The PDK used here is IHP SG13G2 with a modified .lib file: the timing, capacitance and power values were changed, while the .lef, .gds and wire RC files are unchanged. All results below are for the modified .lib, and differ from what the original PDK gives.

## src/rtl/sd_init_sequencer_pkg.sv

```systemverilog
// rtl/sd_init_sequencer_pkg.sv - shared encodings for the SD SPI-mode init sequencer
// Purpose: sequencer and handshake state encodings, error codes, command indices,
//          response read modes and fixed command arguments.
package sd_init_sequencer_pkg;

   typedef enum logic [3:0] {
      ST_IDLE,
      ST_PWRUP,
      ST_CMD0,
      ST_CMD8,
      ST_CMD55,
      ST_ACMD41,
      ST_CMD58,
      ST_DONE,
      ST_ERROR
   } state_t;

   typedef enum logic [1:0] {
      HS_IDLE,
      HS_START,
      HS_RELEASE
   } hs_state_t;

   localparam logic [3:0] ERR_NONE   = 4'd0;
   localparam logic [3:0] ERR_CMD0   = 4'd1;
   localparam logic [3:0] ERR_CMD8   = 4'd2;
   localparam logic [3:0] ERR_ACMD41 = 4'd3;
   localparam logic [3:0] ERR_COMM   = 4'd4;
   localparam logic [3:0] ERR_CMD58  = 4'd5;

   localparam logic [5:0] IDX_CMD0   = 6'd0;
   localparam logic [5:0] IDX_CMD8   = 6'd8;
   localparam logic [5:0] IDX_CMD55  = 6'd55;
   localparam logic [5:0] IDX_ACMD41 = 6'd41;
   localparam logic [5:0] IDX_CMD58  = 6'd58;

   localparam logic [1:0] MODE_R1   = 2'b00;
   localparam logic [1:0] MODE_R3R7 = 2'b10;

   localparam logic [11:0] CMD8_CHECK     = 12'h1AA;
   localparam logic [31:0] CMD8_ARG       = 32'h0000_01AA;
   localparam logic [31:0] ACMD41_HCS_ARG = 32'h4000_0000;

   // States in which a command is on the wire and commError is fatal.
   function automatic logic is_cmd_state(input state_t s);
      return s inside {ST_CMD0, ST_CMD8, ST_CMD55, ST_ACMD41, ST_CMD58};
   endfunction

endpackage

```

## src/rtl/sd_cmd_handshake.sv

```systemverilog
// rtl/sd_cmd_handshake.sv - single-command 4-phase start/finish handshake
// Purpose: raises o_start, waits for i_finish, latches the response, drops o_start,
//          waits for i_finish low and then pulses o_done for one cycle.
// Ports:   i_clk, i_nreset (sync, active low), i_enable (low holds idle),
//          i_finish, i_response[39:0] from the command master;
//          o_start to the command master, o_done pulse, o_response latched response.
module sd_cmd_handshake
   import sd_init_sequencer_pkg::*;
(
   input  logic        i_clk,
   input  logic        i_nreset,
   input  logic        i_enable,
   input  logic        i_finish,
   input  logic [39:0] i_response,
   output logic        o_start,
   output logic        o_done,
   output logic [39:0] o_response
);

   hs_state_t   r_state;
   hs_state_t   w_next_state;
   logic [39:0] r_response;

   // Dropping i_enable (sequencer left the command state) abandons any handshake.
   always_ff @(posedge i_clk) begin
      if (!i_nreset || !i_enable) begin
         r_state <= HS_IDLE;
      end else begin
         r_state <= w_next_state;
      end
   end

   always_ff @(posedge i_clk) begin
      if (!i_nreset) begin
         r_response <= '0;
      end else if (r_state == HS_START && i_finish) begin
         r_response <= i_response;
      end
   end

   always_comb begin
      w_next_state = r_state;
      o_start      = 1'b0;
      o_done       = 1'b0;
      case (r_state)
         // One idle cycle guarantees command fields settle before o_start rises.
         HS_IDLE:    w_next_state = HS_START;
         HS_START: begin
            o_start = 1'b1;
            if (i_finish) begin
               w_next_state = HS_RELEASE;
            end
         end
         HS_RELEASE: begin
            if (!i_finish) begin
               o_done       = 1'b1;
               w_next_state = HS_IDLE;
            end
         end
         default:    w_next_state = HS_IDLE;
      endcase
   end

   assign o_response = r_response;

endmodule

```

## src/rtl/sd_init_sequencer.sv

```systemverilog
// rtl/sd_init_sequencer.sv - SD card SPI-mode initialisation sequencer
// Purpose: power-up clocks, CMD0, CMD8, CMD55/ACMD41 loop and CMD58 through the
//          SPI command master; reports card version, capacity class and error code.
// Ports:   cpuClock, nReset (sync, active low), initStart (rising edge starts);
//          initBusy/initDone/initError, errorCode[3:0], cardV2, cardHC status;
//          commReset, spiClockEn, spiClockBS, cmdTransmitBit, cmdIndex[5:0],
//          cmdArgument[31:0], readMode[1:0], commStart to the command master;
//          commFinish, commError, readResponse[39:0] from the command master.
module sd_init_sequencer
   import sd_init_sequencer_pkg::*;
#(
   parameter int POWERUP_CYCLES = 20480,
   parameter int CMD0_RETRIES   = 8,
   parameter int ACMD41_RETRIES = 1000
) (
   input  logic        cpuClock,
   input  logic        nReset,
   input  logic        initStart,
   output logic        initBusy,
   output logic        initDone,
   output logic        initError,
   output logic [3:0]  errorCode,
   output logic        cardV2,
   output logic        cardHC,
   output logic        commReset,
   output logic        spiClockEn,
   output logic        spiClockBS,
   output logic        cmdTransmitBit,
   output logic [5:0]  cmdIndex,
   output logic [31:0] cmdArgument,
   output logic [1:0]  readMode,
   output logic        commStart,
   input  logic        commFinish,
   input  logic        commError,
   input  logic [39:0] readResponse
);

   localparam logic [15:0] PWR_LAST     = 16'(POWERUP_CYCLES - 1);
   localparam logic [9:0]  CMD0_LIMIT   = 10'(CMD0_RETRIES);
   localparam logic [9:0]  ACMD41_LIMIT = 10'(ACMD41_RETRIES);

   state_t      r_state, w_next_state;
   logic [3:0]  r_err_code, w_next_err;
   logic        r_card_v2, w_next_v2;
   logic        r_card_hc, w_next_hc;
   logic [9:0]  r_retry, w_next_retry, w_retry_inc;
   logic [15:0] r_pwr_cnt, w_next_pwr;
   logic        r_start_d;
   logic        w_start_edge;
   logic        w_cmd_active;
   logic        w_hs_done;
   logic [39:0] w_resp;
   logic        w_unused_resp;

   assign w_start_edge  = initStart & ~r_start_d;
   assign w_cmd_active  = is_cmd_state(r_state);
   assign w_retry_inc   = r_retry + 10'd1;
   assign w_unused_resp = ^{w_resp[31], w_resp[29:12]};

   assign errorCode      = r_err_code;
   assign cardV2         = r_card_v2;
   assign cardHC         = r_card_hc;
   assign spiClockBS     = 1'b0;
   assign cmdTransmitBit = 1'b1;

   sd_cmd_handshake u_handshake (
      .i_clk      (cpuClock),
      .i_nreset   (nReset),
      .i_enable   (w_cmd_active),
      .i_finish   (commFinish),
      .i_response (readResponse),
      .o_start    (commStart),
      .o_done     (w_hs_done),
      .o_response (w_resp)
   );

   always_ff @(posedge cpuClock) begin
      if (!nReset) begin
         r_state    <= ST_IDLE;
         r_err_code <= ERR_NONE;
         r_card_v2  <= 1'b0;
         r_card_hc  <= 1'b0;
         r_retry    <= '0;
         r_pwr_cnt  <= '0;
         r_start_d  <= 1'b0;
      end else begin
         r_state    <= w_next_state;
         r_err_code <= w_next_err;
         r_card_v2  <= w_next_v2;
         r_card_hc  <= w_next_hc;
         r_retry    <= w_next_retry;
         r_pwr_cnt  <= w_next_pwr;
         r_start_d  <= initStart;
      end
   end

   // Status and command-field outputs decode directly from the registered state,
   // so the command fields are stable for the whole command state.
   always_comb begin
      initBusy    = 1'b1;
      initDone    = 1'b0;
      initError   = 1'b0;
      commReset   = 1'b0;
      spiClockEn  = 1'b1;
      cmdIndex    = IDX_CMD0;
      cmdArgument = '0;
      readMode    = MODE_R1;
      case (r_state)
         ST_IDLE: begin
            initBusy   = 1'b0;
            commReset  = 1'b1;
            spiClockEn = 1'b0;
         end
         ST_DONE: begin
            initBusy = 1'b0;
            initDone = 1'b1;
         end
         ST_ERROR: begin
            initBusy   = 1'b0;
            initError  = 1'b1;
            commReset  = 1'b1;
            spiClockEn = 1'b0;
         end
         ST_CMD8: begin
            cmdIndex    = IDX_CMD8;
            cmdArgument = CMD8_ARG;
            readMode    = MODE_R3R7;
         end
         ST_CMD55:  cmdIndex = IDX_CMD55;
         ST_ACMD41: begin
            cmdIndex    = IDX_ACMD41;
            cmdArgument = r_card_v2 ? ACMD41_HCS_ARG : 32'h0;
         end
         ST_CMD58: begin
            cmdIndex = IDX_CMD58;
            readMode = MODE_R3R7;
         end
         default: ;
      endcase
   end

   always_comb begin
      w_next_state = r_state;
      w_next_err   = r_err_code;
      w_next_v2    = r_card_v2;
      w_next_hc    = r_card_hc;
      w_next_retry = r_retry;
      w_next_pwr   = r_pwr_cnt;
      case (r_state)
         // Start edges are only honoured while no sequence is running.
         ST_IDLE, ST_DONE, ST_ERROR: begin
            if (w_start_edge) begin
               w_next_state = ST_PWRUP;
               w_next_err   = ERR_NONE;
               w_next_v2    = 1'b0;
               w_next_hc    = 1'b0;
               w_next_retry = '0;
               w_next_pwr   = '0;
            end
         end
         ST_PWRUP: begin
            if (r_pwr_cnt >= PWR_LAST) begin
               w_next_state = ST_CMD0;
               w_next_retry = '0;
            end else begin
               w_next_pwr = r_pwr_cnt + 16'd1;
            end
         end
         default: begin
            // commError wins even when commFinish arrives in the same cycle.
            if (commError) begin
               w_next_state = ST_ERROR;
               w_next_err   = ERR_COMM;
            end else if (w_hs_done) begin
               case (r_state)
                  ST_CMD0: begin
                     if (w_resp[7:0] == 8'h01) begin
                        w_next_state = ST_CMD8;
                     end else if (w_retry_inc >= CMD0_LIMIT) begin
                        w_next_state = ST_ERROR;
                        w_next_err   = ERR_CMD0;
                     end else begin
                        w_next_retry = w_retry_inc;
                     end
                  end
                  ST_CMD8: begin
                     w_next_retry = '0;
                     if (w_resp[39:32] == 8'h01 && w_resp[11:0] == CMD8_CHECK) begin
                        w_next_v2    = 1'b1;
                        w_next_state = ST_CMD55;
                     end else if (w_resp[34]) begin
                        // Illegal-command R1: a v1 card that does not know CMD8.
                        w_next_v2    = 1'b0;
                        w_next_state = ST_CMD55;
                     end else begin
                        w_next_state = ST_ERROR;
                        w_next_err   = ERR_CMD8;
                     end
                  end
                  ST_CMD55, ST_ACMD41: begin
                     if (r_state == ST_CMD55 && !w_resp[7]) begin
                        w_next_state = ST_ACMD41;
                     end else if (r_state == ST_ACMD41 && w_resp[7:0] == 8'h00) begin
                        w_next_state = r_card_v2 ? ST_CMD58 : ST_DONE;
                     end else if (w_retry_inc >= ACMD41_LIMIT) begin
                        // A malformed CMD55 reply also consumes one loop attempt.
                        w_next_state = ST_ERROR;
                        w_next_err   = ERR_ACMD41;
                     end else begin
                        w_next_retry = w_retry_inc;
                        w_next_state = ST_CMD55;
                     end
                  end
                  ST_CMD58: begin
                     if (w_resp[39:32] == 8'h00) begin
                        w_next_hc    = w_resp[30];
                        w_next_state = ST_DONE;
                     end else begin
                        w_next_state = ST_ERROR;
                        w_next_err   = ERR_CMD58;
                     end
                  end
                  default: ;
               endcase
            end
         end
      endcase
   end

endmodule
```

## config.mk

```make
export PLATFORM = ihp-sg13g2
export DESIGN_NAME = sd_init_sequencer
export DESIGN_NICKNAME = d
export VERILOG_FILES = /design/src/rtl/sd_init_sequencer_pkg.sv /design/src/rtl/sd_cmd_handshake.sv /design/src/rtl/sd_init_sequencer.sv
export SDC_FILE = /design/constraint.sdc
export NUM_CORES = 1
export LEC_CHECK = 0
export BUFFER_PORTS_ARGS = -buffer_cell sg13g2_buf_2
export CELL_PAD_IN_SITES_DETAIL_PLACEMENT = 0
export CELL_PAD_IN_SITES_GLOBAL_PLACEMENT = 1
export CORE_MARGIN = 20
export CORE_UTILIZATION = 49
export DETAILED_ROUTE_END_ITERATION = 6
export HOLD_SLACK_MARGIN = 0.05
export LIB_FILES = /design/modified/sg13g2_stdcell_typ_1p20V_25C.lib
export PLACE_DENSITY_LB_ADDON = 0.05
export SLEW_MARGIN = 40
export SYNTH_ARGS = -nofsm -noshare
export SYNTH_HDL_FRONTEND = slang
export SYNTH_HIERARCHICAL = 1
export SYNTH_SLANG_ARGS = --single-unit
```

## constraint.sdc

```tcl
create_clock -name cpuClock -period 2.6 [get_ports cpuClock]
set_input_delay 0.52 -clock cpuClock [delete_from_list [all_inputs] [get_ports cpuClock]]
set_output_delay 0.52 -clock cpuClock [all_outputs]
set_load 0.02 [all_outputs]
```

## ihp-sg13g2_excerpts/config.mk

```make
# Excerpt of ihp-sg13g2/config.mk
# A value set with ?= is a default, which the design's own settings replace.
export DONT_USE_CELLS += \
sg13g2_lgcp_1 \
sg13g2_sighold \
sg13g2_slgcp_1 \
sg13g2_dfrbp_2
export CORE_MARGIN ?= 17.5
export PLACE_DENSITY ?= 0.65
export MIN_ROUTING_LAYER    ?= Metal2
export MAX_ROUTING_LAYER    ?= Metal5
```

## ihp-sg13g2_excerpts/tech.lef

```lef
# Excerpt of ihp-sg13g2/lef/sg13g2_tech.lef
LAYER Metal1
  TYPE ROUTING ;
  DIRECTION HORIZONTAL ;
  PITCH 0.42 ;
  WIDTH 0.16 ;
END Metal1
LAYER Metal2
  TYPE ROUTING ;
  DIRECTION VERTICAL ;
  PITCH 0.48 ;
  WIDTH 0.20 ;
END Metal2
LAYER Metal3
  TYPE ROUTING ;
  DIRECTION HORIZONTAL ;
  PITCH 0.42 ;
  WIDTH 0.20 ;
END Metal3
LAYER Metal4
  TYPE ROUTING ;
  DIRECTION VERTICAL ;
  PITCH 0.48 ;
  WIDTH 0.20 ;
END Metal4
LAYER Metal5
  TYPE ROUTING ;
  DIRECTION HORIZONTAL ;
  PITCH 0.42 ;
  WIDTH 0.20 ;
END Metal5
# Excerpt of ihp-sg13g2/lef/sg13g2_stdcell.lef
SITE CoreSite
  CLASS CORE ;
  SIZE 0.48 BY 3.78 ;
END CoreSite
```

## ihp-sg13g2_excerpts/setRC.tcl

```tcl
# Excerpt of ihp-sg13g2/setRC.tcl
# kohm/um and pF/um, for estimates until the routed wires are extracted.
set_layer_rc -layer Metal2 -resistance 2.53519E-03 -capacitance 1.69121E-04
set_layer_rc -layer Metal3 -resistance 1.54329E-03 -capacitance 1.82832E-04
set_layer_rc -layer Metal4 -resistance 6.31424E-04 -capacitance 1.66454E-04
set_layer_rc -layer Metal5 -resistance 6.84051E-04 -capacitance 8.57431E-05
set_wire_rc -signal -resistance 2.07259E-03 -capacitance 1.73072E-04
set_wire_rc -clock -resistance 2.48603E-03 -capacitance 1.44812E-04
```

## ihp-sg13g2_excerpts/modified/cells.lib

```liberty
/* Modified .lib (not the original IHP SG13G2 values) */
/* An excerpt, not the whole library; the values are the modified ones that the flow read. Cells:
   for some kinds of gate, the type with the most instances after synthesis of run 1. Some cells of
   the worst setup path after synthesis of run 1 are included. Some of that path's arcs have their
   delay table, with only the index points near the path's slews and loads. Of an arc's conditions,
   only those that set its delay on the path are kept. The other tables are samples, cut to their
   first index points. Everything else is left out. */
/* /design/modified/sg13g2_stdcell_typ_1p20V_25C.lib (modified) */
library (sg13g2_stdcell_typ_1p20V_25C) {
  delay_model : table_lookup;
  capacitive_load_unit (1,pf);
  leakage_power_unit : "1pW";
  time_unit : "1ns";
  voltage_unit : "1V";
  nom_voltage : 1.2;
  power_lut_template (POWER_7x7ds1) {
    variable_1 : input_transition_time;
    variable_2 : total_output_net_capacitance;
  }
  lu_table_template (TIMING_DELAY_7x7ds1) {
    variable_1 : input_net_transition;
    variable_2 : total_output_net_capacitance;
  }
  power_lut_template (passive_POWER_7x1ds1) {
    variable_1 : input_transition_time;
  }
  cell (sg13g2_a21oi_1) {
    area : 9.072;
    cell_leakage_power : 232.388;
    pin (Y) {
      direction : "output";
      function : "!((A1*A2)+B1)";
      max_capacitance : 0.3;
      timing () {
        related_pin : "A1";
        timing_sense : negative_unate;
        timing_type : combinational;
        cell_rise (TIMING_DELAY_7x7ds1) {
          index_1 ("0.0186, 0.0966");
          index_2 ("0.001, 0.0234, 0.039");
          values ( \
            "0.0342444, 0.130453, 0.196177", \
            "0.0530329, 0.154148, 0.220182" \
          );
        }
      }
    }
    pin (A1) {
      direction : "input";
      capacitance : 0.00349615;
      rise_capacitance : 0.00346367;
      fall_capacitance : 0.00352863;
    }
    pin (A2) {
      direction : "input";
      capacitance : 0.00353741;
      rise_capacitance : 0.00359115;
      fall_capacitance : 0.00348367;
    }
    pin (B1) {
      direction : "input";
      capacitance : 0.00333882;
      rise_capacitance : 0.00342061;
      fall_capacitance : 0.00325704;
    }
  }
  cell (sg13g2_and2_1) {
    area : 9.072;
    cell_leakage_power : 301.366;
    pin (X) {
      direction : "output";
      function : "(A*B)";
      max_capacitance : 0.3;
      timing () {
        related_pin : "A";
        timing_sense : positive_unate;
        timing_type : combinational;
        cell_rise (TIMING_DELAY_7x7ds1) {
          index_1 ("0.0186, 0.0966, 0.174");
          index_2 ("0.001, 0.0234, 0.039");
          values ( \
            "0.0464082, 0.0945574, 0.125149", \
            "0.068941, 0.117772, 0.14831", \
            "0.0837277, 0.133136, 0.163834" \
          );
        }
      }
      internal_power () {
        related_pin : "B";
        rise_power (POWER_7x7ds1) {
          index_1 ("0.0186, 0.0966");
          index_2 ("0.001, 0.0234, 0.039");
          values ( \
            "0.0103302, 0.0108622, 0.0108653", \
            "0.0100043, 0.0104805, 0.0106079" \
          );
        }
      }
    }
    pin (A) {
      direction : "input";
      capacitance : 0.00233916;
      rise_capacitance : 0.00234082;
      fall_capacitance : 0.00233748;
    }
    pin (B) {
      direction : "input";
      capacitance : 0.00233323;
      rise_capacitance : 0.00238234;
      fall_capacitance : 0.00228412;
    }
  }
  cell (sg13g2_buf_1) {
    area : 7.2576;
    cell_leakage_power : 147.825;
    pin (X) {
      direction : "output";
      function : "A";
      max_capacitance : 0.3;
      timing () {
        related_pin : "A";
        timing_sense : positive_unate;
        timing_type : combinational;
        cell_rise (TIMING_DELAY_7x7ds1) {
          index_1 ("0.0186, 0.0966, 0.174");
          index_2 ("0.001, 0.0234");
          values ( \
            "0.0447308, 0.103784", \
            "0.0746769, 0.134305", \
            "0.0934092, 0.153701" \
          );
        }
      }
    }
    pin (A) {
      direction : "input";
      capacitance : 0.00226339;
      rise_capacitance : 0.00229273;
      fall_capacitance : 0.00223405;
    }
  }
  cell (sg13g2_dfrbpq_1) {
    area : 48.9888;
    cell_leakage_power : 1072.08;
    pin (Q) {
      direction : "output";
      function : "IQ";
      max_capacitance : 0.3;
      timing () {
        related_pin : "CLK";
        timing_sense : non_unate;
        timing_type : rising_edge;
        cell_rise (TIMING_DELAY_7x7ds1) {
          index_1 ("0.0186, 0.0966");
          index_2 ("0.001, 0.0234, 0.039");
          values ( \
            "0.12036, 0.170598, 0.203951", \
            "0.14929, 0.199971, 0.233413" \
          );
        }
      }
    }
    pin (CLK) {
      direction : "input";
      capacitance : 0.00329592;
      rise_capacitance : 0.00353353;
      fall_capacitance : 0.00301871;
      internal_power () {
        rise_power (passive_POWER_7x1ds1) {
          index_1 ("0.0186, 0.0966, 0.174");
          values ( \
            "0.00883744, 0.0085284, 0.00854952" \
          );
        }
      }
    }
    pin (D) {
      direction : "input";
      capacitance : 0.00168935;
      rise_capacitance : 0.00167734;
      fall_capacitance : 0.00170137;
    }
    pin (RESET_B) {
      direction : "input";
      capacitance : 0.00605313;
      rise_capacitance : 0.00606494;
      fall_capacitance : 0.00604327;
    }
    ff (IQ,IQN) {
      clear : "RESET_B'";
      clocked_on : "CLK";
      next_state : "D";
    }
  }
  cell (sg13g2_inv_1) {
    area : 5.4432;
    cell_leakage_power : 75.6038;
    pin (Y) {
      direction : "output";
      function : "!(A)";
      max_capacitance : 0.3;
      timing () {
        related_pin : "A";
        timing_sense : negative_unate;
        timing_type : combinational;
        cell_rise (TIMING_DELAY_7x7ds1) {
          index_1 ("0.0186, 0.0966");
          index_2 ("0.001, 0.0234, 0.039");
          values ( \
            "0.0133671, 0.055183, 0.0832891", \
            "0.0258917, 0.0827964, 0.112022" \
          );
        }
      }
    }
    pin (A) {
      direction : "input";
      capacitance : 0.00272408;
      rise_capacitance : 0.00277324;
      fall_capacitance : 0.00267492;
    }
  }
  cell (sg13g2_mux2_1) {
    area : 18.144;
    cell_leakage_power : 300.534;
    pin (X) {
      direction : "output";
      function : "(!S*A0)+(S*A1)";
      max_capacitance : 0.3;
      timing () {
        related_pin : "S";
        timing_sense : negative_unate;
        timing_type : combinational;
        when : "(A0 * !A1)";
        cell_rise (TIMING_DELAY_7x7ds1) {
          index_1 ("0.0966, 0.174, 0.3294");
          index_2 ("0.001, 0.0234");
          values ( \
            "0.10867, 0.159293", \
            "0.123788, 0.174392", \
            "0.145247, 0.195897" \
          );
        }
      }
      internal_power () {
        related_pin : "S";
        rise_power (POWER_7x7ds1) {
          index_1 ("0.0186, 0.0966");
          index_2 ("0.001, 0.0234, 0.039");
          values ( \
            "0.008986, 0.0093628, 0.00939002", \
            "0.00889558, 0.00925326, 0.00931108" \
          );
        }
      }
    }
    pin (A0) {
      direction : "input";
      capacitance : 0.00333666;
      rise_capacitance : 0.00338761;
      fall_capacitance : 0.0032857;
    }
    pin (A1) {
      direction : "input";
      capacitance : 0.00346153;
      rise_capacitance : 0.00351228;
      fall_capacitance : 0.00341078;
    }
    pin (S) {
      direction : "input";
      capacitance : 0.00606037;
      rise_capacitance : 0.00611591;
      fall_capacitance : 0.00600484;
    }
  }
  cell (sg13g2_nand2_1) {
    area : 7.2576;
    cell_leakage_power : 162.491;
    pin (Y) {
      direction : "output";
      function : "!(A*B)";
      max_capacitance : 0.3;
      timing () {
        related_pin : "B";
        timing_sense : negative_unate;
        timing_type : combinational;
        cell_rise (TIMING_DELAY_7x7ds1) {
          index_1 ("0.0186, 0.0966, 0.174");
          index_2 ("0.001, 0.0234");
          values ( \
            "0.0267439, 0.0911394", \
            "0.052759, 0.134808", \
            "0.0665973, 0.169781" \
          );
        }
      }
    }
    pin (A) {
      direction : "input";
      capacitance : 0.00297251;
      rise_capacitance : 0.00301547;
      fall_capacitance : 0.00292955;
    }
    pin (B) {
      direction : "input";
      capacitance : 0.00306746;
      rise_capacitance : 0.00318891;
      fall_capacitance : 0.00294601;
    }
  }
  cell (sg13g2_nand3_1) {
    area : 9.072;
    pin (Y) {
      direction : "output";
      function : "!(A*B*C)";
      max_capacitance : 0.3;
      timing () {
        related_pin : "C";
        timing_sense : negative_unate;
        timing_type : combinational;
        cell_fall (TIMING_DELAY_7x7ds1) {
          index_1 ("0.0186, 0.0966");
          index_2 ("0.001, 0.0234");
          values ( \
            "0.0577226, 0.194438", \
            "0.0837218, 0.226001" \
          );
        }
      }
    }
    pin (A) {
      direction : "input";
      capacitance : 0.00296616;
      rise_capacitance : 0.00300321;
      fall_capacitance : 0.00292911;
    }
    pin (B) {
      direction : "input";
      capacitance : 0.00309977;
      rise_capacitance : 0.00320836;
      fall_capacitance : 0.00299119;
    }
    pin (C) {
      direction : "input";
      capacitance : 0.00306855;
      rise_capacitance : 0.00319326;
      fall_capacitance : 0.00294383;
    }
  }
  cell (sg13g2_nor2_1) {
    area : 7.2576;
    cell_leakage_power : 101.996;
    pin (Y) {
      direction : "output";
      function : "!(A+B)";
      max_capacitance : 0.3;
    }
    pin (A) {
      direction : "input";
      capacitance : 0.00383126;
      rise_capacitance : 0.00379535;
      fall_capacitance : 0.00386717;
    }
    pin (B) {
      direction : "input";
      capacitance : 0.00367802;
      rise_capacitance : 0.00377089;
      fall_capacitance : 0.00358513;
    }
  }
  cell (sg13g2_nor3_1) {
    area : 9.072;
    pin (Y) {
      direction : "output";
      function : "!(A+B+C)";
      max_capacitance : 0.3;
      timing () {
        related_pin : "C";
        timing_sense : negative_unate;
        timing_type : combinational;
        cell_rise (TIMING_DELAY_7x7ds1) {
          index_1 ("0.0186, 0.0966, 0.174");
          index_2 ("0.001, 0.0234, 0.039");
          values ( \
            "0.0588179, 0.273816, 0.419993", \
            "0.085523, 0.305292, 0.452043", \
            "0.103146, 0.337742, 0.484158" \
          );
        }
      }
    }
    pin (A) {
      direction : "input";
      capacitance : 0.00379383;
      rise_capacitance : 0.00374236;
      fall_capacitance : 0.00384529;
    }
    pin (B) {
      direction : "input";
      capacitance : 0.00380805;
      rise_capacitance : 0.00379594;
      fall_capacitance : 0.00382017;
    }
    pin (C) {
      direction : "input";
      capacitance : 0.00365244;
      rise_capacitance : 0.00374999;
      fall_capacitance : 0.00355489;
    }
  }
  cell (sg13g2_o21ai_1) {
    area : 9.072;
    cell_leakage_power : 195.026;
    pin (Y) {
      direction : "output";
      function : "!((A1+A2)*B1)";
      max_capacitance : 0.3;
      timing () {
        related_pin : "A1";
        timing_sense : negative_unate;
        timing_type : combinational;
        cell_rise (TIMING_DELAY_7x7ds1) {
          index_1 ("0.0186, 0.0966");
          index_2 ("0.001, 0.0234");
          values ( \
            "0.0681783, 0.2281", \
            "0.0972553, 0.261153" \
          );
        }
      }
    }
    pin (A1) {
      direction : "input";
      capacitance : 0.00394471;
      rise_capacitance : 0.00405309;
      fall_capacitance : 0.00383634;
    }
    pin (A2) {
      direction : "input";
      capacitance : 0.0039085;
      rise_capacitance : 0.00412722;
      fall_capacitance : 0.00368978;
    }
    pin (B1) {
      direction : "input";
      capacitance : 0.00375527;
      rise_capacitance : 0.00386056;
      fall_capacitance : 0.00364998;
    }
  }
  cell (sg13g2_or4_1) {
    area : 14.5152;
    cell_leakage_power : 193.61;
    pin (X) {
      direction : "output";
      function : "(A+B+C+D)";
      max_capacitance : 0.3;
      timing () {
        related_pin : "A";
        timing_sense : positive_unate;
        timing_type : combinational;
        cell_rise (TIMING_DELAY_7x7ds1) {
          index_1 ("0.0186, 0.0966, 0.174");
          index_2 ("0.001, 0.0234, 0.039");
          values ( \
            "0.039179, 0.0795708, 0.105198", \
            "0.0641654, 0.104468, 0.130104", \
            "0.0814314, 0.122451, 0.147993" \
          );
        }
      }
    }
    pin (A) {
      direction : "input";
      capacitance : 0.00279488;
      rise_capacitance : 0.0028091;
      fall_capacitance : 0.00278065;
    }
    pin (B) {
      direction : "input";
      capacitance : 0.00269692;
      rise_capacitance : 0.00273483;
      fall_capacitance : 0.00265902;
    }
    pin (C) {
      direction : "input";
      capacitance : 0.00266154;
      rise_capacitance : 0.0027166;
      fall_capacitance : 0.00260649;
    }
    pin (D) {
      direction : "input";
      capacitance : 0.00257287;
      rise_capacitance : 0.0026855;
      fall_capacitance : 0.00246025;
    }
  }
  cell (sg13g2_tiehi) {
    area : 7.2576;
    cell_leakage_power : 86.5185;
    pin (L_HI) {
      direction : "output";
      function : "1";
    }
  }
  cell (sg13g2_xor2_1) {
    area : 14.5152;
    cell_leakage_power : 338.215;
    pin (X) {
      direction : "output";
      function : "(A^B)";
      max_capacitance : 0.3;
      timing () {
        related_pin : "A";
        timing_sense : non_unate;
        timing_type : combinational;
        cell_rise (TIMING_DELAY_7x7ds1) {
          index_1 ("0.0186, 0.0966");
          index_2 ("0.001, 0.0234, 0.039");
          values ( \
            "0.0405211, 0.13156, 0.193913", \
            "0.0602643, 0.154399, 0.216955" \
          );
        }
      }
    }
    pin (A) {
      direction : "input";
      capacitance : 0.00563036;
      rise_capacitance : 0.00569738;
      fall_capacitance : 0.00556334;
    }
    pin (B) {
      direction : "input";
      capacitance : 0.0050329;
      rise_capacitance : 0.00511243;
      fall_capacitance : 0.00495336;
    }
  }
}
```

The following results are with the modified .lib, not the original.
* Use of the excerpt's cells after synthesis of run 1
Cells by type:
- and2_1 | number 91, total area 825.6 µm²
- dfrbpq_1 | number 78, total area 3821.1 µm²
- buf_1 | number 52, total area 377.4 µm²
- nand2_1 | number 47, total area 341.1 µm²
- mux2_1 | number 43, total area 780.2 µm²
- a21oi_1 | number 33, total area 299.4 µm²
- o21ai_1 | number 32, total area 290.3 µm²
- nor2_1 | number 32, total area 232.2 µm²
- nand3_1 | number 24, total area 217.7 µm²
- nor3_1 | number 20, total area 181.4 µm²
- inv_1 | number 18, total area 98.0 µm²
- or4_1 | number 8, total area 116.1 µm²
- xor2_1 | number 2, total area 29.0 µm²
- tiehi | number 2, total area 14.5 µm²
- other types (22) | number 128, total area 1554.8 µm²
- total | number 610, total area 9178.9 µm²

* Slew, load and delay along the worst setup path after synthesis of run 1
OpenSTA, ideal clock, no wires.
Launch: path type input to register, arrival at the input port 0.5200 ns
Arcs:
- nor3_1 | arc C->Y, edge in and out fall->rise, input slew 0.0000 ns, load capacitance 0.0061 pF, arc delay 0.1011 ns
- nand4_1 | arc B->Y, edge in and out rise->fall, input slew 0.1252 ns, load capacitance 0.0052 pF, arc delay 0.1408 ns
- nand2_1 | arc B->Y, edge in and out fall->rise, input slew 0.1063 ns, load capacitance 0.0070 pF, arc delay 0.0774 ns
- nand3_1 | arc C->Y, edge in and out rise->fall, input slew 0.0586 ns, load capacitance 0.0199 pF, arc delay 0.1886 ns
- mux2_1 | arc S->X, edge in and out fall->rise, input slew 0.1968 ns, load capacitance 0.0032 pF, arc delay 0.1319 ns
- nand3_1 | arc C->Y, edge in and out rise->fall, input slew 0.0246 ns, load capacitance 0.0017 pF, arc delay 0.0640 ns
End of the path: data arrival time 1.2238 ns, data required time 2.5016 ns, path slack 1.2779 ns

The following results are with the modified .lib, not the original.
==> results of run 1 <==
final cells by class:
class / instances / area [um2] / area share, %
Sequential cell: 59 / 2890 / 33.4
Tie cell: 89 / 646 / 7.47
Inverter: 18 / 98.0 / 1.13
Clock buffer: 22 / 464 / 5.37
Multi-Input combinational cell: 382 / 3870 / 44.8
Timing Repair Buffer: 81 / 677 / 7.83
final timing paths:
path                                       end  slack [ns]
worst max register to register      r_retry[9]        0.96
worst max-delay path            cmdArgument[5]        0.73
worst min-delay path             r_pwr_cnt[15]        0.21
worst min register to register   r_pwr_cnt[15]        0.21
worst max-delay path, cell delays in order, from the launching register on:
cell and delay, ns:
dfrbpq_1 0.18, buf_1 0.16, nor2b_2 0.24, nand2_1 0.28, inv_1 0.09, buf_2 0.11
per-layer routing:
| layer | track usage, % | wire [um] | vias to the layer above |
|---|---|---|---|
| Metal4 | 0 | 539 | 0 |
| Metal3 | 11.5 | 6240 | 73 |
| Metal5 | 0 | 0 | - |
| Metal2 | 20.2 | 7970 | 1658 |
| Metal1 | - | - | 2001 |
cells in the final DEF, fill, tap and decap left out, types with 5 or more instances in the layout:
master	n
a21o_1	9
a21oi_1	33
a221oi_1	5
a22oi_1	5
and2_1	53
and3_1	17
and4_1	5
buf_1	32
buf_2	49
buf_4	6
buf_8	16
dfrbpq_1	59
inv_1	18
mux2_1	24
nand2_1	47
nand2b_1	9
nand3_1	24
nand4_1	23
nor2_1	32
nor2b_1	7
nor3_1	20
nor4_1	8
o21ai_1	32
or3_1	5
or4_1	8
tiehi	60
tielo	29
metrics by stage:
stage,instances,util (%),setup WS [ns],hold slack [ns],instance area [um2]
final,651,58.0,0.732,0.207,8650
after CTS,651,58.0,0.714,0.210,8650
after floorplan,618,-,1.28,0.194,8150
after global routing,651,58.0,0.608,0.227,8650
after global placement,629,54.8,0.910,0.201,8180
after detailed placement,629,54.8,0.869,0.204,8180
state kept, by name, indices dropped and copies added, names as in the netlist, 2 cells and up:
| register | cells |
|---|---|
| errorCode | 3 |
| r_pwr_cnt | 16 |
| r_retry | 10 |
| r_state | 4 |
| u_handshake/o_response | 21 |
| u_handshake/r_state | 2 |
power by group through the flow:
stage               clock [mW]  combinational (mW)  sequential [mW]
floorplan                    0               0.730             1.09
global placement             0               0.832             1.10
detailed placement           0               0.846             1.10
CTS                      0.903               0.849             1.09
global route             0.951               0.936             1.10
finish                   0.882               0.849             1.09
==> reports/results.txt, run 1 <==
Setup crit start: r_state[1]
Worst Path Arrival: 1.35 ns
Comb power frac: 30.1%
Max cap viols: 0
Cts hold-fix bufs: 0
RSZ-0062 raised after global routing: false
Synthesized area: 0.00753 mm2
Die width: 164 um
Failing checks: max-fanout violations
Crit path kind: reg2out
Net Sw Frac: 30.6%
Total grt overflow: 0
Max Fclk: 535 MHz
Via density per instance: 5.73
Clk slew on worst S/H paths: 0.03 ns
Critical Path End Type: primary output
Vias in the first global route: 3765
Wire per inst: 22.7 um
Final Max Tran Viols: 0
Antenna-violating nets left: 0
Hold_sp: r_pwr_cnt[15]
FILL cells: 878
# diodes: 0
Worst Setup Start Kind: register
Max-slew headroom: 80.4%
Synth Instances: 532
Clock Sinks: 59
Postcts setup bufs: 0
# nets final: 693
DP Wirelength: 11.6 mm
Tightest Pin Transition: 0.491 ns
GR Util All Layers: 7.66%
P&R area growth vs syn: 14.9%
Average cell area after synthesis: 14.2 um2
Fin. Hold Viols: 0
Drt drc: 0
Worst-Skew Late Latency: 0.29 ns
Leakage power: 654 nW
Starting density of the core: 50.4%
Die area: 0.0269 mm2
Run status: finished with violations
Drt initial violations: 189
Root Driver: buf_4
Pre-Repair DR Iteration Count: 4
Synth warnings: 4
# IOs: 99
Tap cells: 0
Die H: 164 um
Worst path required time: 2.08 ns
H-tree levels: 4
Max-fanout violation count: 1
CORE AREA: 0.0149 mm2
Worst Hold Depth: 1
Row count: 32
Post-cts sizing count: 0
# setup viols final: 0
Switching Power: 863 uW
GPL Wtd Cong: 0.507
Drt total wl: 14.8 mm
Reg2reg start: r_state[1]
Largest net degree at the start of global routing: 17
Antenna violations before repair: 0
Hold Crit Class: reg2reg
Fin crit share: 71.8%
Share of layout cells above drive strength 1: 11.8%
Final setup skew: 0.00538 ns
Clk buf depth: 2
Register share of total power: 38.7%
Clock power frac: 31.3%
PD cells: 326 mW/mm2
CTS tree: done
Peak supply drop: 5.86 mV
Critical-path maximum fanout: 7
First-pass GRT wire length: 23.4 mm
Total power: 2.82 mW
Internal power: 1.96 mW
Via count: 3732
CTS Buf Count: 17
Reg2Reg Depth: 8
Setup TNS: 0 ns
Port Buffers: 49
Final min period: 1.87 ns
(Power assumes the default switching activity.)
==> run 2, diff against run 1 <==
--- a/config.mk
+++ b/config.mk
@@ -9,7 +9,7 @@
 export CELL_PAD_IN_SITES_DETAIL_PLACEMENT = 0
 export CELL_PAD_IN_SITES_GLOBAL_PLACEMENT = 1
 export CORE_MARGIN = 20
-export CORE_UTILIZATION = 49
+export CORE_UTILIZATION = 46
 export DETAILED_ROUTE_END_ITERATION = 6
 export HOLD_SLACK_MARGIN = 0.05
 export LIB_FILES = /design/modified/sg13g2_stdcell_typ_1p20V_25C.lib
==> constraint.sdc (replaced) <==
create_clock -name cpuClock -period 1.85 [get_ports cpuClock]
set_input_delay 0.37 -clock cpuClock [delete_from_list [all_inputs] [get_ports cpuClock]]
set_output_delay 0.37 -clock cpuClock [all_outputs]
set_load 0.02 [all_outputs]
The following results are with the modified .lib, not the original.
==> reports/results.txt, run 2 (synthesis results as in run 1) <==
Crit path kind: reg2out
Total grt overflow: 0 (unchanged)
GR Util All Layers: 7.42% (-0.24 points)
Die width: 168 um (+2.4%)
Register area: 0.00289 mm2 (unchanged)
Via count: 3763 (+0.83%)
Most common cell after layout, fill and taps aside: tiehi
Leakage power: 739 nW (+13%)
Tap cells: 0 (unchanged)
Commonest non-fill, non-tap cells in the layout: 60 x tiehi, 59 x dfrbpq_1, 53 x and2_1, 51 x buf_2, 47 x nand2_1
Final Max Tran Viols: 0 (unchanged)
Multi-input gate area: 0.00387 mm2 (unchanged)
Util after Layout: 54.7% (-3.3 points)
Tightest Pin Transition: 0.397 ns (-0.0943 ns)
Final non-filler cell total: 659 (+1.2%)
First-pass GRT wire length: 24.1 mm (+3.1%)
Drt total wl: 15.0 mm (+1.7%)
Fin. Hold Viols: 0 (unchanged)
Placed Cells: 634 (+0.79%)
Max-fanout violation count: 1 (unchanged)
Run status: finished with violations
FILL cells: 959 (+9.2%)
DP Wirelength: 11.8 mm (+1.1%)
Cts hold-fix bufs: 0 (unchanged)
Antenna violations before repair: 0 (unchanged)
Critical-path maximum fanout: 7 (unchanged)
Worst path required time: 1.48 ns (-0.60 ns)
# setup viols final: 0 (unchanged)
Finished Cell Area: 0.00871 mm2 (+0.71%)
Fin crit share: 88.8%
Via density per instance: 5.71 (-0.39%)
Drt drc: 0 (unchanged)
Final setup skew: 0.00281 ns (-0.00258 ns)
Vias in the first global route: 3844 (+2.1%)
Final min period: 1.64 ns
Peak supply drop: 6.65 mV (+14%)
Net Sw Frac: 30.6% (about the same)
Largest net degree at the start of global routing: 17 (unchanged)
RSZ-0062 raised after global routing: false
# diodes: 0 (unchanged)
Worst Path Arrival: 1.27 ns (-0.08 ns)
GPL Wtd Cong: 0.524 (+3.5%)
CTS tree: done
Row count: 33 (+3.1%)
Worst Setup Start Kind: register
CTS Buf Count: 17 (unchanged)
Critical Path End Type: primary output
Internal power: 2.78 mW (+42%)
Share of layout cells above drive strength 1: 12.0% (+0.16 points)
# IOs: 99 (unchanged)
Die area: 0.0282 mm2 (+4.9%)
Failing checks: max-fanout violations
Hold Crit Class: in2reg
Max-slew headroom: 84.2% (+3.8 points)
Die H: 168 um (+2.4%)
Drt initial violations: 207 (+9.5%)
Max Fclk: 609 MHz
Clk buf depth: 2 (unchanged)
Pre-Repair DR Iteration Count: 4 (unchanged)
Antenna-violating nets left: 0 (unchanged)
Switching Power: 1.23 mW (+42%)
Total power: 4.00 mW (+42%)
Clock power frac: 31.2% (about the same)
Max reg flops: 21 (unchanged)
Port Buffers: 49 (unchanged)
Clk slew on worst S/H paths: 0.03 ns (about the same)
Max cap viols: 0 (unchanged)
Placed cell areas: 0.00822 mm2 (+0.47%)
CORE AREA: 0.0159 mm2 (+6.7%)
# nets final: 701 (+1.2%)
Register share of total power: 38.5% (-0.2 points)
H-tree levels: 4 (unchanged)
Setup TNS: 0 ns (unchanged)
PD cells: 460 mW/mm2 (+41%)
Wire per inst: 22.8 um (+0.51%)
Starting density of the core: 47.3% (-3.2 points)
P&R area growth vs syn: 15.7%
Comb power frac: 30.3% (+0.2 points)
Clock Sinks: 59 (unchanged)
Root Driver: buf_4
Worst-Skew Late Latency: 0.30 ns (about the same)
## run 2: changes by cell type in the layout (fill, tap and decap cells not counted)
cell	delta
buf_1	+6
buf_2	+2
## run 2: worst paths after layout
check           startpoint            end  slack (ns)  cells after the start
max             r_state[1]       initBusy        0.21                      7
min              initStart      r_start_d        0.21                      2
max reg2reg     r_retry[5]     r_retry[8]        0.36                      7
min reg2reg  r_pwr_cnt[15]  r_pwr_cnt[15]        0.21                      1
## run 2: worst max-delay path: stages (launching register included)
cell	delay, ns
dfrbpq_1	0.21
buf_1	0.13
nand2b_1	0.16
o21ai_1	0.12
buf_2	0.12
buf_1	0.10
inv_1	0.04
buf_2	0.08
## run 2: routing by layer
layer,routed length (um),vias to the layer above,global-route usage [%]
Metal1,-,2020,-
Metal2,8630,1678,19.7
Metal3,6080,65,11.0
Metal4,303,0,0.0808
Metal5,0,-,0
## run 2: area by class of cell
| type | instances | area share (%) |
|---|---|---|
| Tie cell | 89 | 7.42 |
| Clock buffer | 22 | 5.33 |
| Inverter | 18 | 1.12 |
| Timing Repair Buffer | 89 | 8.48 |
| Sequential cell | 59 | 33.2 |
| Multi-Input combinational cell | 382 | 44.5 |
## run 2: repair_timing
action	in CTS	in global routing
endpoints found under the setup margin	0	1
resized for setup	0	0
setup buffers	0	3
## run 2: power groups by stage
stage               Sequential [mW]  Combinational (mW)  Clock [mW]
finish                         1.54                1.21        1.25
global route                   1.55                1.34        1.33
CTS                            1.54                1.20        1.28
detailed placement             1.56                1.20           0
global placement               1.55                1.18           0
floorplan                      1.53                1.03           0
## run 2: metrics by stage
step	setup slack [ns]	hold slack [ns]
4_1_cts	0.0489	0.197
3_3_place_gp	0.324	0.201
5_1_grt	0.113	0.181
2_1_floorplan	0.678	0.194
6_report	0.207	0.210
3_5_place_dp	0.297	0.204
==> run 3, diff against run 2 <==
--- a/config.mk
+++ b/config.mk
@@ -5,9 +5,10 @@
 export SDC_FILE = /design/constraint.sdc
 export NUM_CORES = 1
 export LEC_CHECK = 0
-export BUFFER_PORTS_ARGS = -buffer_cell sg13g2_buf_2
+export BUFFER_PORTS_ARGS = -buffer_cell sg13g2_buf_4
 export CELL_PAD_IN_SITES_DETAIL_PLACEMENT = 0
 export CELL_PAD_IN_SITES_GLOBAL_PLACEMENT = 1
+export CORE_ASPECT_RATIO = 1.5
 export CORE_MARGIN = 20
 export CORE_UTILIZATION = 46
 export DETAILED_ROUTE_END_ITERATION = 6
The following results are with the modified .lib, not the original.
==> reports/results.txt, run 3 (synthesis results as in run 1) <==
Drt total wl: 15.2 mm (+1.1%)
Max-fanout violation count: 1 (unchanged)
Cts hold-fix bufs: 0 (unchanged)
RSZ-0062 raised after global routing: false
Crit path kind: reg2out
Max cap viols: 0 (unchanged)
CP max stage delay: 0.25 ns (+0.04 ns)
Postcts setup bufs: 0 (unchanged)
Drt drc: 0 (unchanged)
Antenna-violating nets left: 0 (unchanged)
Row count: 40 (+21%)
Commonest non-fill, non-tap cells in the layout: 60 x tiehi, 59 x dfrbpq_1, 54 x buf_4, 53 x and2_1, 47 x nand2_1
Setup TNS: 0 ns (unchanged)
Critical-path maximum fanout: 8 (+1)
Pre-Repair DR Iteration Count: 4 (unchanged)
DP Wirelength: 12.1 mm (+2.5%)
CTS tree: done
Worst path required time: 1.48 ns (about the same)
# nets final: 694 (-1.0%)
Via density per instance: 5.90 (+3.3%)
Metal4 wire len: 903 um (+200%)
Share of layout cells above drive strength 1: 12.3% (+0.28 points)
Antenna violations before repair: 0 (unchanged)
Fin. Hold Viols: 0 (unchanged)
GR Util All Layers: 7.49% (+0.073 points)
Crit path cell chain: buf_1 > nor2b_2 > nand2_1 > inv_1 > buf_4
Final min period: 1.59 ns (-0.0524 ns)
Die H: 197 um (+17%)
GPL Wtd Cong: 0.545 (+3.8%)
PD cells: 524 mW/mm2 (+14%)
Max Fclk: 629 MHz (+3.3%)
Total power: 4.87 mW (+22%)
Root Driver: buf_8
Metal2 wire length: 8.47 mm (-1.9%)
Critical Path End Type: primary output
Leakage power: 695 nW (-5.9%)
Final setup skew: 0.00905 ns (+0.00624 ns)
Tightest Pin Transition: 0.399 ns (+0.00221 ns)
Failing checks: max-fanout violations
Die width: 144 um (-14%)
Worst Setup Start Kind: register
Wire per inst: 23.3 um (+2.2%)
WL Metal3: 5.80 mm (-4.6%)
# IOs: 99 (unchanged)
# setup viols final: 0 (unchanged)
Peak supply drop: 6.55 mV (-1.6%)
Fin crit share: 86.0% (-2.8 points)
Tap cells: 0 (unchanged)
Clk slew on worst S/H paths: 0.02 ns (about the same)
Drt initial violations: 300 (+45%)
Max reg flops: 21 (unchanged)
Worst-Skew Late Latency: 0.26 ns (-0.04 ns)
# diodes: 0 (unchanged)
Clk buf depth: 2 (unchanged)
CORE AREA: 0.0157 mm2 (-1.1%)
P&R area growth vs syn: 23.3%
Via count: 3846 (+2.2%)
Total grt overflow: 0 (unchanged)
Port Buffers: 49 (unchanged)
Run status: finished with violations
H-tree levels: 4 (unchanged)
Top Family by Delay on Critical Path: buffers and inverters
Vias in the first global route: 3713 (-3.4%)
CTS Buf Count: 17 (unchanged)
Post-cts sizing count: 0 (unchanged)
Slowest CP cell: nand2_1
Die area: 0.0284 mm2 (+0.75%)
Max-slew headroom: 84.1% (-0.088 points)
Hold slack: 0.211 ns (+0.00127 ns)
Largest net degree at the start of global routing: 17 (unchanged)
First-pass GRT wire length: 23.9 mm (-0.87%)
Hold Crit Class: reg2reg
Starting density of the core: 47.8% (+0.53 points)
Most common cell after layout, fill and taps aside: tiehi
Final Max Tran Viols: 0 (unchanged)
Bufs and invs on worst path: 3 (-2)
Worst Path Arrival: 1.22 ns (-0.05 ns)
Clock Sinks: 59 (unchanged)
-- run 3: layer usage --
metal	up-vias	track usage (%)	part of all wire, %
Metal5	-	0	0.059
Metal4	2	0.408	6.0
Metal3	113	9.90	38
Metal2	1720	21.2	56
Metal1	2011	-	-
-- run 3: final cells by class --
class / instances / area [um2]
timing repair buffer: 82 / 956
sequential: 59 / 2890
fill: 905 / 6460
tie: 89 / 646
clock buffer: 22 / 822
multi-input combinational: 382 / 3870
inverter: 18 / 98.0
-- run 3: where the power goes --
part / internal, mW / switching (mW) / total (mW)
logic: 0.512 / 0.757 / 1.27
clock network: 1.54 / 0.518 / 2.06
registers: 1.48 / 0.0639 / 1.54
total: 3.53 / 1.34 / 4.87
-- run 3: path summary, 6_finish.rpt --
check	from	to	slack, ns	cells past startpoint
setup / recovery	r_state[2]	cmdArgument[3]	0.26	5
setup reg to reg	r_retry[5]	r_retry[8]	0.28	7
hold / removal	r_pwr_cnt[15]	r_pwr_cnt[15]	0.21	1
hold reg to reg	r_pwr_cnt[15]	r_pwr_cnt[15]	0.21	1
-- run 3: stage by stage --
step                area [um2]  instances  utilization (%)  setup WS (ns)
finish                    9280        652             59.0          0.259
global route              9280        652             59.0          0.136
CTS                       9280        652             59.0          0.239
detailed placement        8460        630             53.7          0.231
global placement          8460        630             53.7          0.285
floorplan                 8150        618                -          0.678
